--- src/rtl/uart_pkg.sv ---
// Shared UART definitions: receiver state encoding, oversampling constants
// and the majority-vote helper used to decide a bit from three samples.
package uart_pkg;

  typedef enum logic [1:0] {
    IDLE  = 2'd0,
    START = 2'd1,
    DATA  = 2'd2,
    STOP  = 2'd3
  } uart_rx_state_t;

  localparam int OS_RATE   = 16;
  localparam int DATA_BITS = 8;

  localparam logic [3:0] SMP_A    = 4'd7;
  localparam logic [3:0] SMP_B    = 4'd8;
  localparam logic [3:0] SMP_C    = 4'd9;
  localparam logic [3:0] SMP_LAST = 4'(OS_RATE - 1);
  localparam logic [2:0] LAST_BIT = 3'(DATA_BITS - 1);

  function automatic logic majority3(input logic a, input logic b, input logic c);
    return (a & b) | (a & c) | (b & c);
  endfunction

endpackage

--- src/rtl/uart_os_tick.sv ---
// Free-running oversample tick generator: one-clk pulse every OS_DIV clocks.
// Kept standalone so an oversampled transmitter can reuse it.
module uart_os_tick #(
  parameter int OS_DIV = 27
) (
  input  logic clk,
  input  logic reset,
  output logic tick
);

  localparam int CW = (OS_DIV > 1) ? $clog2(OS_DIV) : 1;
  localparam logic [CW-1:0] CNT_MAX = CW'(OS_DIV - 1);

  logic [CW-1:0] div_cnt_r;

  // Divider counter, wraps to zero on the tick cycle.
  always_ff @(posedge clk or negedge reset) begin
    if (!reset) begin
      div_cnt_r <= '0;
    end else if (div_cnt_r == CNT_MAX) begin
      div_cnt_r <= '0;
    end else begin
      div_cnt_r <= div_cnt_r + CW'(1);
    end
  end

  assign tick = (div_cnt_r == CNT_MAX);

endmodule

--- src/rtl/uart_rx.sv ---
// 8N1 UART receiver: 16x oversampling, 3-sample majority vote at samples
// 7/8/9, and a valid/ready holding register with sticky overrun.
module uart_rx
  import uart_pkg::*;
#(
  parameter int OS_DIV = 27
) (
  input  logic       clk,
  input  logic       reset,
  input  logic       rx,
  output logic [7:0] rx_data,
  output logic       rx_valid,
  input  logic       rx_ready,
  output logic       frame_err,
  output logic       overrun
);

  logic           rx_meta_r;
  logic           rx_sync_r;
  logic           tick_s;
  uart_rx_state_t state_r,   state_s;
  logic [3:0]     smp_cnt_r, smp_cnt_s;
  logic [2:0]     bit_idx_r, bit_idx_s;
  logic [7:0]     shreg_r,   shreg_s;
  logic           smp_a_r,   smp_a_s;
  logic           smp_b_r,   smp_b_s;
  logic [7:0]     data_r,    data_s;
  logic           valid_r,   valid_s;
  logic           ferr_r,    ferr_s;
  logic           ovr_r,     ovr_s;
  logic           accept_s;
  logic           maj_s;

  uart_os_tick #(
    .OS_DIV (OS_DIV)
  ) u_os_tick (
    .clk   (clk),
    .reset (reset),
    .tick  (tick_s)
  );

  // Two-flop synchronizer; idle-high reset so a reset never fakes a start bit.
  always_ff @(posedge clk or negedge reset) begin
    if (!reset) begin
      rx_meta_r <= 1'b1;
      rx_sync_r <= 1'b1;
    end else begin
      rx_meta_r <= rx;
      rx_sync_r <= rx_meta_r;
    end
  end

  assign accept_s = valid_r & rx_ready;
  assign maj_s    = majority3(smp_a_r, smp_b_r, rx_sync_r);

  // Next-state logic for the framing FSM, sample capture and holding register.
  always_comb begin
    state_s   = state_r;
    smp_cnt_s = smp_cnt_r;
    bit_idx_s = bit_idx_r;
    shreg_s   = shreg_r;
    smp_a_s   = smp_a_r;
    smp_b_s   = smp_b_r;
    data_s    = data_r;
    valid_s   = valid_r;
    ovr_s     = ovr_r;
    ferr_s    = 1'b0;

    if (accept_s) begin
      valid_s = 1'b0;
      ovr_s   = 1'b0;
    end else begin
      valid_s = valid_r;
      ovr_s   = ovr_r;
    end

    if (tick_s) begin
      smp_cnt_s = smp_cnt_r + 4'd1;
      if (smp_cnt_r == SMP_A) begin
        smp_a_s = rx_sync_r;
      end else begin
        smp_a_s = smp_a_r;
      end
      if (smp_cnt_r == SMP_B) begin
        smp_b_s = rx_sync_r;
      end else begin
        smp_b_s = smp_b_r;
      end

      case (state_r)
        IDLE: begin
          smp_cnt_s = 4'd0;
          if (!rx_sync_r) begin
            state_s = START;
          end else begin
            state_s = IDLE;
          end
        end
        START: begin
          // A start bit that is high by mid-cell was a glitch.
          if ((smp_cnt_r == SMP_C) && maj_s) begin
            state_s = IDLE;
          end else if (smp_cnt_r == SMP_LAST) begin
            state_s   = DATA;
            bit_idx_s = 3'd0;
          end else begin
            state_s = START;
          end
        end
        DATA: begin
          if (smp_cnt_r == SMP_C) begin
            shreg_s = {maj_s, shreg_r[7:1]};
          end else begin
            shreg_s = shreg_r;
          end
          if (smp_cnt_r == SMP_LAST) begin
            if (bit_idx_r == LAST_BIT) begin
              state_s = STOP;
            end else begin
              bit_idx_s = bit_idx_r + 3'd1;
            end
          end else begin
            state_s = DATA;
          end
        end
        STOP: begin
          // Decide mid-cell and leave at once so a back-to-back start is seen.
          if (smp_cnt_r == SMP_C) begin
            state_s   = IDLE;
            smp_cnt_s = 4'd0;
            if (maj_s) begin
              if (!valid_r || accept_s) begin
                data_s  = shreg_r;
                valid_s = 1'b1;
              end else begin
                ovr_s = 1'b1;
              end
            end else begin
              ferr_s = 1'b1;
            end
          end else begin
            state_s = STOP;
          end
        end
        default: begin
          state_s   = IDLE;
          smp_cnt_s = 4'd0;
        end
      endcase
    end else begin
      smp_cnt_s = smp_cnt_r;
    end
  end

  // State and datapath registers.
  always_ff @(posedge clk or negedge reset) begin
    if (!reset) begin
      state_r   <= IDLE;
      smp_cnt_r <= 4'd0;
      bit_idx_r <= 3'd0;
      shreg_r   <= 8'h00;
      smp_a_r   <= 1'b1;
      smp_b_r   <= 1'b1;
      data_r    <= 8'h00;
      valid_r   <= 1'b0;
      ferr_r    <= 1'b0;
      ovr_r     <= 1'b0;
    end else begin
      state_r   <= state_s;
      smp_cnt_r <= smp_cnt_s;
      bit_idx_r <= bit_idx_s;
      shreg_r   <= shreg_s;
      smp_a_r   <= smp_a_s;
      smp_b_r   <= smp_b_s;
      data_r    <= data_s;
      valid_r   <= valid_s;
      ferr_r    <= ferr_s;
      ovr_r     <= ovr_s;
    end
  end

  assign rx_data   = data_r;
  assign rx_valid  = valid_r;
  assign frame_err = ferr_r;
  assign overrun   = ovr_r;

endmodule

--- config.mk ---
export PLATFORM = asap7
export DESIGN_NAME = uart_rx
export DESIGN_NICKNAME = d
export VERILOG_FILES = /design/src/rtl/uart_pkg.sv /design/src/rtl/uart_os_tick.sv /design/src/rtl/uart_rx.sv
export SDC_FILE = /design/constraint.sdc
export NUM_CORES = 1
export LEC_CHECK = 0
export BUFFER_PORTS_ARGS = -buffer_cell BUFx2_ASAP7_75t_R
export CORE_ASPECT_RATIO = 0.5
export CORE_MARGIN = 3
export CORE_UTILIZATION = 39
export CORNER = TC
export DETAILED_ROUTE_END_ITERATION = 10
export GPL_TIMING_DRIVEN = 0
export PLACE_DENSITY = 0.6
export SLEW_MARGIN = 30
export SYNTH_ARGS = -nofsm -noshare
export SYNTH_HDL_FRONTEND = slang
export SYNTH_SLANG_ARGS = --single-unit
--- constraint.sdc ---
# times in ps, capacitances in fF
create_clock -name clk -period 706 [get_ports clk]
set_input_delay 0 -clock clk [delete_from_list [all_inputs] [get_ports clk]]
set_output_delay 0 -clock clk [all_outputs]
set_load 1 [all_outputs]
==> results.yml, run 1 <==
drt:
  wl_m3_um: 264
  ant_nets: 0
  wl_m2_um: 230
  m4WireLength_um: 37
  routedWlPerCell_um: 1.75
  drtPass1Iterations: 2
  vias: 2057
  viasPerCell: 6.55
  drtIter0Drc: 73
  drt_wl_total_um: 550
  drc_errors: 0
critical_path:
  worst_setup_path_start_kind: "flop"
  crit_arrival_ps: 340
  critPathTopFamily: "simple AND/OR/NAND/NOR gates"
  rr_worst_depth: 7
  r2r-end: "overrun"
  path_buf_inv: 3
  worstSetupPathType: "reg -> reg"
  path_cells: "BUFx6f > NAND2x1 > OR5x1 > BUFx2 > OR4x1 > AOI22x1 > BUFx2"
  crit_path_top_delay_cell: "OR5x1"
  rrSetupSlack_ps: 406
  crit_fanout: 10
  slowest_delay_ps: 66
  critPathMostFrequentCell: "BUFx2"
  reg2reg_from: "smp_cnt_r[2]"
  end_kind: "flop"
  worstPathRequired_ps: 746
timing:
  hold_violations: 0
  setup_viol: 0
  min_period_over_period_pct: 42.5
  drv_slew: 0
  worst_slew_pin_slew_ps: 152
  min_period_ps: 300
  rsz0062_at_grt: "false"
  setup_tns_ps: 0
  max_freq_mhz: 3330
  clock_skew_ps: 3.59
  relSlewSlack_pct: 52.4
min_path:
  worstHoldPathCells: 5
  min-delay-start: "rx_ready"
  min_to: "overrun"
  hold_class: "in -> reg"
synthesis:
  synth_cells: 202
  yosysUniqueCellTypes: 33
  yosysTopAreaCell: "DFFASRHQNx1"
  synth_seq_cells: 37
  yosys.cell_count.top_type: "DFFASRHQNx1"
  avgSynthCellArea_um2: 0.143
  synth_compound_area_share_pct: 16.4
  synth_fa_ha_area_share_pct: 0.454
  synth_xor_area_share_pct: 1.11
  synth_warnings: 1
  synthFlopType: "DFFASRHQNx1"
  synth_comb_area_leader: "simple AND/OR/NAND/NOR gates"
  netlist_area_um2: 28.9
  synth-simple-area-share_pct: 23.9
  ys_top_cells_by_count: "DFFASRHQNx1 (37), INVx1 (36), AND4x1 (11), AOI21x1 (11), OR4x1 (11)"
  yosys-top-cells-area: "DFFASRHQNx1 (48%), INVx1 (5.4%), AOI21x1 (4.4%)"
  yosysSeqAreaShare_pct: 48.5
  yosysTopAreaCellShare_pct: 48.5
  ys_async_sr_fraction_pct: 100
clock_network:
  cts_tree: "built"
  cts_max_level: 2
  cts_setup_buffers: 0
  numCtsBuffers: 5
  cts.clk_slew.worst_paths_ps: 24
  clk_latency_ps: 56
  cts.path.max_buffers: 2
  cts-root-buf: "BUFx4"
  clock-sinks: 37
global_routing:
  grt_pass1_wl_um: 896
  grt_max_degree: 34
  track_usage_pct: 3.05
  overflow: 0
  grt_pass1_vias: 1880
floorplan:
  dieWidth_um: 18.2
  die_y_um: 12.1
  rows: 21
  core-area_um2: 68.9
  dieArea_um2: 220
  start_util_pct: 42.0
  pin_count: 15
finish:
  layout.cells.non_filler: 314
  fillers: 382
  seq_area_um2: 14.0
  multi_input_area_um2: 12.1
  drive_gt1_share_pct: 27.6
  nets: 275
  diodes: 0
  areaGrowthSynthToFinish_pct: 19.2
place:
  dp_hpwl_um: 387
  port_buffers: 14
  dpl.cell_count: 294
  gp_congestion: 0.544
pwr:
  ir_drop_uv: 1160
  power_density_mw_per_mm2: 2410
  power_leakage_nw: 26.6
run:
  drv_cap: 0
status:
  status: "completed"
kinds of logic (layout without fill, tap and decap cells):
family          count (synthesis)  count (layout)
fa+ha+maj                       1               1
xor+xnor                        2               2
compound gates                 42              42
flops                          37              37
simple gates                   70              70
other cells                     1              37
buf+inv                        49              83
per-layer routing:
layer	vias up	part of all wire [%]	GRT usage, %
M2	1169	42	7.31
M4	9	6.7	0.770
M6	0	0	0
M5	0	3.3	1.05
M7	-	0	0
M1	797	-	-
M3	82	48	5.73
registers in the layout, summed over array words and instances (netlist names):
signal	count
state_r	2
rx_data	8
bit_idx_r	3
rx_sync_r	1
u_os_tick.div_cnt_r	5
rx_meta_r	1
smp_a_r	1
smp_cnt_r	4
shreg_r	8
rx_valid	1
overrun	1
smp_b_r	1
frame_err	1
worst reg2reg max path: stages (launching register included):
cell and delay [ps]:
DFFASRHQNx1 61, BUFx6f 23, NAND2x1 13, OR5x1 66, BUFx2 42, OR4x1 44
AOI22x1 15, BUFx2 20
worst max-delay path by stage:
stage               slack, ps      endpoint  cells after the start         start
finish                    406       overrun                      7  smp_cnt_r[2]
global route              398       overrun                      7  smp_cnt_r[2]
CTS                       409       overrun                      7  smp_cnt_r[2]
detailed placement        408  bit_idx_r[1]                      5  smp_cnt_r[2]
global placement          409  bit_idx_r[0]                      5  smp_cnt_r[2]
floorplan                 418  bit_idx_r[2]                      5  smp_cnt_r[2]
cell usage in the layout, fill, tap and decap left out:
cell type / Yosys / final
AND2x2: 6 / 6
AND3x1: 4 / 4
AND4x1: 11 / 11
AND4x2: 1 / 1
AND5x1: 2 / 2
AO21x1: 9 / 9
AO32x1: 2 / 2
AOI21x1: 11 / 11
AOI221x1: 2 / 2
AOI22x1: 2 / 2
BUFx2: 9 / 35
BUFx4: 1 / 6
BUFx4f: 1 / 1
BUFx6f: 2 / 2
BUFx8: 0 / 1
DFFASRHQNx1: 37 / 37
INVx1: 36 / 36
INVx3: 0 / 1
INVx4: 0 / 1
MAJx2: 1 / 1
NAND2x1: 8 / 8
NAND3x1: 1 / 1
NOR2x1: 6 / 6
NOR3x1: 1 / 1
OA211x2: 1 / 1
OA21x2: 10 / 10
OAI21x1: 4 / 4
OAI22x1: 1 / 1
OR2x2: 4 / 4
OR3x1: 7 / 7
OR4x1: 11 / 11
OR4x2: 3 / 3
OR5x1: 5 / 5
TIEHIx1: 1 / 37
XNOR2x2: 1 / 1
XOR2x2: 1 / 1
per-stage QoR:
step	setup WS [ps]	total power, mW	area (um2)	util (%)	hold slack (ps)
finish	406	0.0831	34.5	50.0	3.18
global route	398	0.0864	34.5	50.0	1.61
CTS	409	0.0838	34.5	50.0	1.29
detailed placement	408	0.0426	32.7	47.5	5.61
global placement	409	0.0425	32.7	47.5	5.46
floorplan	418	0.0407	30.5	-	-26.7
timing repair:
| item | 4_1_cts | 5_1_grt |
|---|---|---|
| endpoints found under the setup margin | 0 | 0 |
| hold buffers | 12 | 0 |
| resized for setup | 0 | 0 |
| hold endpoints to repair | 36 | 0 |
report_power, final:
group / total (mW) / internal [mW] / leakage, nW / switching (mW)
sequential: 0.0370 / 0.0367 / 5.54 / 0.000288
combinational: 0.00565 / 0.00166 / 20.1 / 0.00397
clock: 0.0404 / 0.0188 / 1.01 / 0.0216
total: 0.0831 / 0.0572 / 26.6 / 0.0259
layout make-up:
class	instances	area share, %
Sequential cell	37	40.7
Multi-Input combinational cell	115	35.2
Timing Repair Buffer	26	5.50
Tie cell	37	4.70
Inverter	36	4.57
Tap cell	42	3.55
Buffer	13	3.38
Clock buffer	6	1.99
Clock inverter	2	0.465
No activity file was read; power rests on OpenSTA's default activity.
==> run 2: changes to the inputs <==
--- a/config.mk
+++ b/config.mk
@@ -5,6 +5,7 @@
 export SDC_FILE = /design/constraint.sdc
 export NUM_CORES = 1
 export LEC_CHECK = 0
+export ABC_AREA = 1
 export BUFFER_PORTS_ARGS = -buffer_cell BUFx2_ASAP7_75t_R
 export CORE_ASPECT_RATIO = 0.5
 export CORE_MARGIN = 3
@@ -12,7 +13,7 @@
 export CORNER = TC
 export DETAILED_ROUTE_END_ITERATION = 10
 export GPL_TIMING_DRIVEN = 0
-export PLACE_DENSITY = 0.6
+export PLACE_DENSITY = 0.62
 export SLEW_MARGIN = 30
 export SYNTH_ARGS = -nofsm -noshare
 export SYNTH_HDL_FRONTEND = slang
==> constraint.sdc (replaced) <==
# times in ps, capacitances in fF
create_clock -name clk -period 275 [get_ports clk]
set_input_delay 0 -clock clk [delete_from_list [all_inputs] [get_ports clk]]
set_output_delay 0 -clock clk [all_outputs]
set_load 1 [all_outputs]
==> results.yml, run 2 <==
floorplan:
  start_util_pct: 42.5
  rows: 21
  core-area_um2: 69.5
  dieArea_um2: 222
  pin_count: 15
  die_y_um: 12.2
  dieWidth_um: 18.3
drt:
  vias: 1816
  drc_errors: 0
  routedWlPerCell_um: 1.62
  ant_nets: 0
  drt_wl_total_um: 496
  drtIter0Drc: 16
  drtPass1Iterations: 2
  viasPerCell: 5.93
critical_path:
  worstSetupPathType: "reg -> reg"
  worst_setup_path_start_kind: "flop"
  end_kind: "flop"
  worstPathRequired_ps: 314
  crit_fanout: 10
  crit_arrival_ps: 302
timing:
  whs_ps: 4.59
  hold_violations: 0
  min_period_ps: 264
  rsz0062_at_grt: "false"
  setup_ws_ps: 11.5
  min_period_over_period_pct: 95.8
  worst_slew_pin_slew_ps: 153
  clock_skew_ps: 4.22
  drv_slew: 0
  relSlewSlack_pct: 52.3
  setup_viol: 0
  setup_tns_ps: 0
  max_freq_mhz: 3790
synthesis:
  synth_seq_cells: 37
  yosys-top-cells-area: "DFFASRHQNx1 (48%), OAI21x1 (13%), NOR2x1 (5.3%)"
  synth_cells: 194
  ys_async_sr_fraction_pct: 100
  ys_top_cells_by_count: "DFFASRHQNx1 (37), OAI21x1 (33), INVx1 (24)"
  yosysUniqueCellTypes: 26
  netlist_area_um2: 29.5
  synthFlopType: "DFFASRHQNx1"
  yosysTopAreaCell: "DFFASRHQNx1"
  yosysSeqAreaShare_pct: 47.5
  synth_warnings: 1
  avgSynthCellArea_um2: 0.152
  yosysTopAreaCellShare_pct: 47.5
  yosys.cell_count.top_type: "DFFASRHQNx1"
finish:
  areaGrowthSynthToFinish_pct: 19.3
  nets: 267
  layout.cells.non_filler: 306
  diodes: 0
  final_cell_mix: "DFFASRHQNx1 (37), TIEHIx1 (37), OAI21x1 (33)"
  postLayoutCellArea_um2: 35.2
  fillers: 378
  drive_gt1_share_pct: 26.1
  final_util_pct: 50.6
run:
  drv_cap: 0
pwr:
  power_uw: 230
  power_leakage_nw: 25.4
  power_density_mw_per_mm2: 6540
  ir_drop_uv: 2450
clock_network:
  clock-sinks: 37
  cts_max_level: 2
  numCtsBuffers: 5
  cts_tree: "built"
  cts.path.max_buffers: 2
  cts.clk_slew.worst_paths_ps: 25
  cts-root-buf: "BUFx4"
  clk_latency_ps: 57
global_routing:
  grt_pass1_wl_um: 840
  track_usage_pct: 2.88
  grtUsagem2_pct: 6.38
  grt_pass1_vias: 1770
  overflow: 0
  grtUsagem3_pct: 5.56
  busiest_layer: "M2"
  m4_usage_pct: 1.05
  grt_max_degree: 34
min_path:
  hold_class: "in -> async"
place:
  post-place-ws_ps: 10.6
  dpl.cell_count: 286
  gp_congestion: 0.507
  port_buffers: 14
  dp_hpwl_um: 360
  placed_area_um2: 33.3
status:
  status: "completed"
==> run 2: cell count changes after synthesis, sizes merged, moves of 4 or more <==
cell   delta
AND4     -10
AO21      +6
AOI21     -6
BUF      -12
INV       -5
NAND2    +13
NAND3     +5
NOR2     +19
OA21     -10
OAI21    +29
OR2       -4
OR3       -5
OR4      -13
OR5       -5
==> run 2: worst paths after layout <==
path,slack [ps],to,cells past startpoint,startpoint
hold reg to reg,46,rx_sync_r,1,rx_meta_r
setup / recovery,11,rx_data[3],6,u_os_tick.div_cnt_r[3]
setup reg to reg,11,rx_data[3],6,u_os_tick.div_cnt_r[3]
min in group clk,10,rx_meta_r,5,rx
max in group asynchronous,207,smp_cnt_r[3],5,reset
hold / removal,5,smp_b_r,5,reset
==> run 2: per-layer routing <==
layer / up-vias / routed length (um)
M7: - / 0
M6: 0 / 0
M5: 0 / 15
M4: 13 / 33
M3: 65 / 243
M2: 1020 / 203
M1: 718 / -
==> run 2: logic make-up after synthesis <==
group,count (synthesis),share of synthesized area (%)
flops,37,47.5
fa+ha+maj,1,0.445
xor+xnor,4,2.17
compound gates,53,19.5
other cells,1,0.148
buf+inv,32,5.39
simple gates,66,24.8
==> run 2: repair_timing <==
item | CTS | global route
hold buffers | 12 | 0
endpoints found under the hold margin | 36 | 0
gates resized for setup | 0 | 0
setup buffers | 0 | 0
setup endpoints to repair | 0 | 0
==> run 2: power breakdown <==
| group | internal, mW | leakage [nW] | switching, mW |
|---|---|---|---|
| sequential | 0.0943 | 5.54 | 0.000870 |
| clock | 0.0625 | 1.27 | 0.0575 |
| combinational | 0.00488 | 18.6 | 0.0103 |
==> run 2: worst max-delay path: stages, from the launching register on <==
cell         delay [ps]
DFFASRHQNx1          81
NOR2x2               29
NAND2x2              18
NOR2x2               34
NAND3x2              46
OAI21x1              21
OAI21x1              11
==> run 2: final cells by class <==
| cell class | count | area (um2) | area share (%) |
|---|---|---|---|
| tap | 42 | 1.22 | 3.48 |
| tie | 37 | 1.62 | 4.60 |
| sequential | 37 | 14.0 | 39.9 |
| buffer | 1 | 0.0729 | 0.207 |
| clock inverter | 1 | 0.102 | 0.290 |
| timing repair buffer | 26 | 1.90 | 5.39 |
| multi-input combinational | 124 | 13.9 | 39.4 |
| inverter | 31 | 1.52 | 4.31 |
| clock buffer | 7 | 0.889 | 2.53 |
==> run 3: changes to the inputs <==
--- a/config.mk
+++ b/config.mk
@@ -5,7 +5,6 @@
 export SDC_FILE = /design/constraint.sdc
 export NUM_CORES = 1
 export LEC_CHECK = 0
-export ABC_AREA = 1
 export BUFFER_PORTS_ARGS = -buffer_cell BUFx2_ASAP7_75t_R
 export CORE_ASPECT_RATIO = 0.5
 export CORE_MARGIN = 3
==> results.yml, run 3 (same netlist as run 1, synthesis figures left out) <==
clock_network:
  clk_latency_ps: 56
  cts_max_level: 2
  cts_tree: "built"
  clock-sinks: 37
  numCtsBuffers: 5
  cts.clk_slew.worst_paths_ps: 22
  cts-root-buf: "BUFx4"
  cts.path.max_buffers: 2
drt:
  routedWlPerCell_um: 1.73
  viasPerCell: 6.46
  drt_wl_total_um: 563
  drtIter0Drc: 46
  drc_errors: 0
  m4WireLength_um: 35
  drtPass1Iterations: 4
  vias: 2100
  ant_nets: 0
  wl_m2_um: 236
  wl_m3_um: 274
global_routing:
  grt_max_degree: 34
  grt_pass1_vias: 1924
  grt_pass1_wl_um: 909
  track_usage_pct: 3.10
  overflow: 0
critical_path:
  crit_path_top_delay_cell: "DFFASRHQNx1"
  startpoint: "smp_cnt_r[2]"
  worstPathRequired_ps: 312
  worstSetupPathType: "reg -> reg"
  path_cells: "BUFx6f > OR4x2 > OR5x1 > OR5x1 > OAI21x1"
  reg2reg_from: "smp_cnt_r[2]"
  crit_arrival_ps: 312
  rr_worst_depth: 5
  slowest_delay_ps: 63
  end_kind: "flop"
  crit_fanout: 6
  worst_setup_path_start_kind: "flop"
  critPathMostFrequentCell: "OR5x1"
pwr:
  comb_power_share_pct: 6.3
  power_switching_uw: 65.5
  p_int_uw: 164
  power_leakage_nw: 29.8
  seqPwrFrac_pct: 41.5
  switching_share_pct: 28.6
  ir_drop_uv: 2360
  p_clk_share_pct: 52.2
  power_density_mw_per_mm2: 6360
timing:
  max_freq_mhz: 3630
  drv_slew: 0
  worst_slew_pin_slew_ps: 144
  hold_violations: 0
  clock_skew_ps: 3.19
  min_period_ps: 276
  min_period_over_period_pct: 100
  setup_ws_ps: -0.542
  setup_viol: 1
  rsz0062_at_grt: "true"
  relSlewSlack_pct: 55.0
floorplan:
  pin_count: 15
  dieWidth_um: 18.2
  rows: 21
  dieArea_um2: 220
  start_util_pct: 42.0
  die_y_um: 12.1
  core-area_um2: 68.9
finish:
  layout.cells.non_filler: 325
  drive_gt1_share_pct: 31.1
  diodes: 0
  fillers: 371
  seq_area_um2: 14.0
  final_cell_mix: "DFFASRHQNx1 (37), TIEHIx1 (37), INVx1 (36)"
  areaGrowthSynthToFinish_pct: 24.5
  nets: 286
  multi_input_area_um2: 12.4
  postLayoutCellArea_um2: 36.0
status:
  status: "complete, but fails checks"
  violations: "negative setup slack"
place:
  port_buffers: 14
  placed_area_um2: 32.7
  dp_hpwl_um: 398
  dpl.cell_count: 294
  gp_congestion: 0.531
min_path:
  hold_class: "in -> async"
run:
  drv_cap: 0
run 3: cell count changes in the layout (fill, tap and decap cells not counted), moves of 10 or more:
cell,change
AND4x1,+10
OA21x2,+10
OAI21x1,-29
BUFx3,+12
NOR2x1,-12
INVx1,+12
OR4x1,+11
run 3: worst paths after layout:
path / to / slack, ps
max: bit_idx_r[2] / -0.5
min: rx_meta_r / 3
max reg2reg: bit_idx_r[2] / -0.5
min reg2reg: rx_sync_r / 47
max in group asynchronous: bit_idx_r[0] / 212
min in group clk: rx_meta_r / 10
run 3: stage by stage:
step / util [%] / worst slack, ps / TNS [ps] / hold slack, ps / total power [mW]
6_report: 52.3 / -0.542 / -0.542 / 3.45 / 0.229
4_1_cts: 51.9 / -12.0 / -33.0 / 2.99 / 0.232
3_3_place_gp: 47.5 / -21.1 / -81.8 / 5.71 / 0.109
2_1_floorplan: - / -11.7 / -31.1 / -26.7 / 0.104
5_1_grt: 52.3 / -4.98 / -10.1 / 5.06 / 0.237
3_5_place_dp: 47.5 / -22.3 / -111 / 5.84 / 0.109
run 3: worst max-delay path: cells and delay by family, from the launching register on:
kind	cells	cell delay (ps)
compound gates	1	10
buf+inv	1	24
flops	1	63
simple gates	3	159
run 3: routing by layer:
metal	global-route usage (%)	share of wire [%]
M7	0	0
M5	1.00	3.0
M3	5.82	49
M4	0.824	6.2
M6	0	0
M2	7.45	42
run 3: power by group through the flow:
stage	Clock (mW)	Sequential (mW)	Combinational, mW
final	0.120	0.0950	0.0144
after floorplan	0	0.0980	0.00641
after CTS	0.123	0.0950	0.0144
after global placement	0	0.0981	0.0111
after detailed placement	0	0.0980	0.0112
after global routing	0.126	0.0950	0.0157
run 3: cell type report:
class	instances	area share, %
timing repair buffer	37	7.89
sequential	37	38.9
multi-input combinational	115	34.5
clock buffer	7	2.55
clock inverter	1	0.243
tap	42	3.40
buffer	13	3.60
tie	37	4.49
inverter	36	4.37
run 3: repair_timing:
item	4_1_cts	5_1_grt
endpoints found under the setup margin	12	13
hold buffers	13	0
endpoints found under the hold margin	36	0
resized for setup	4	3
pin swaps	5	5
setup buffers	8	2
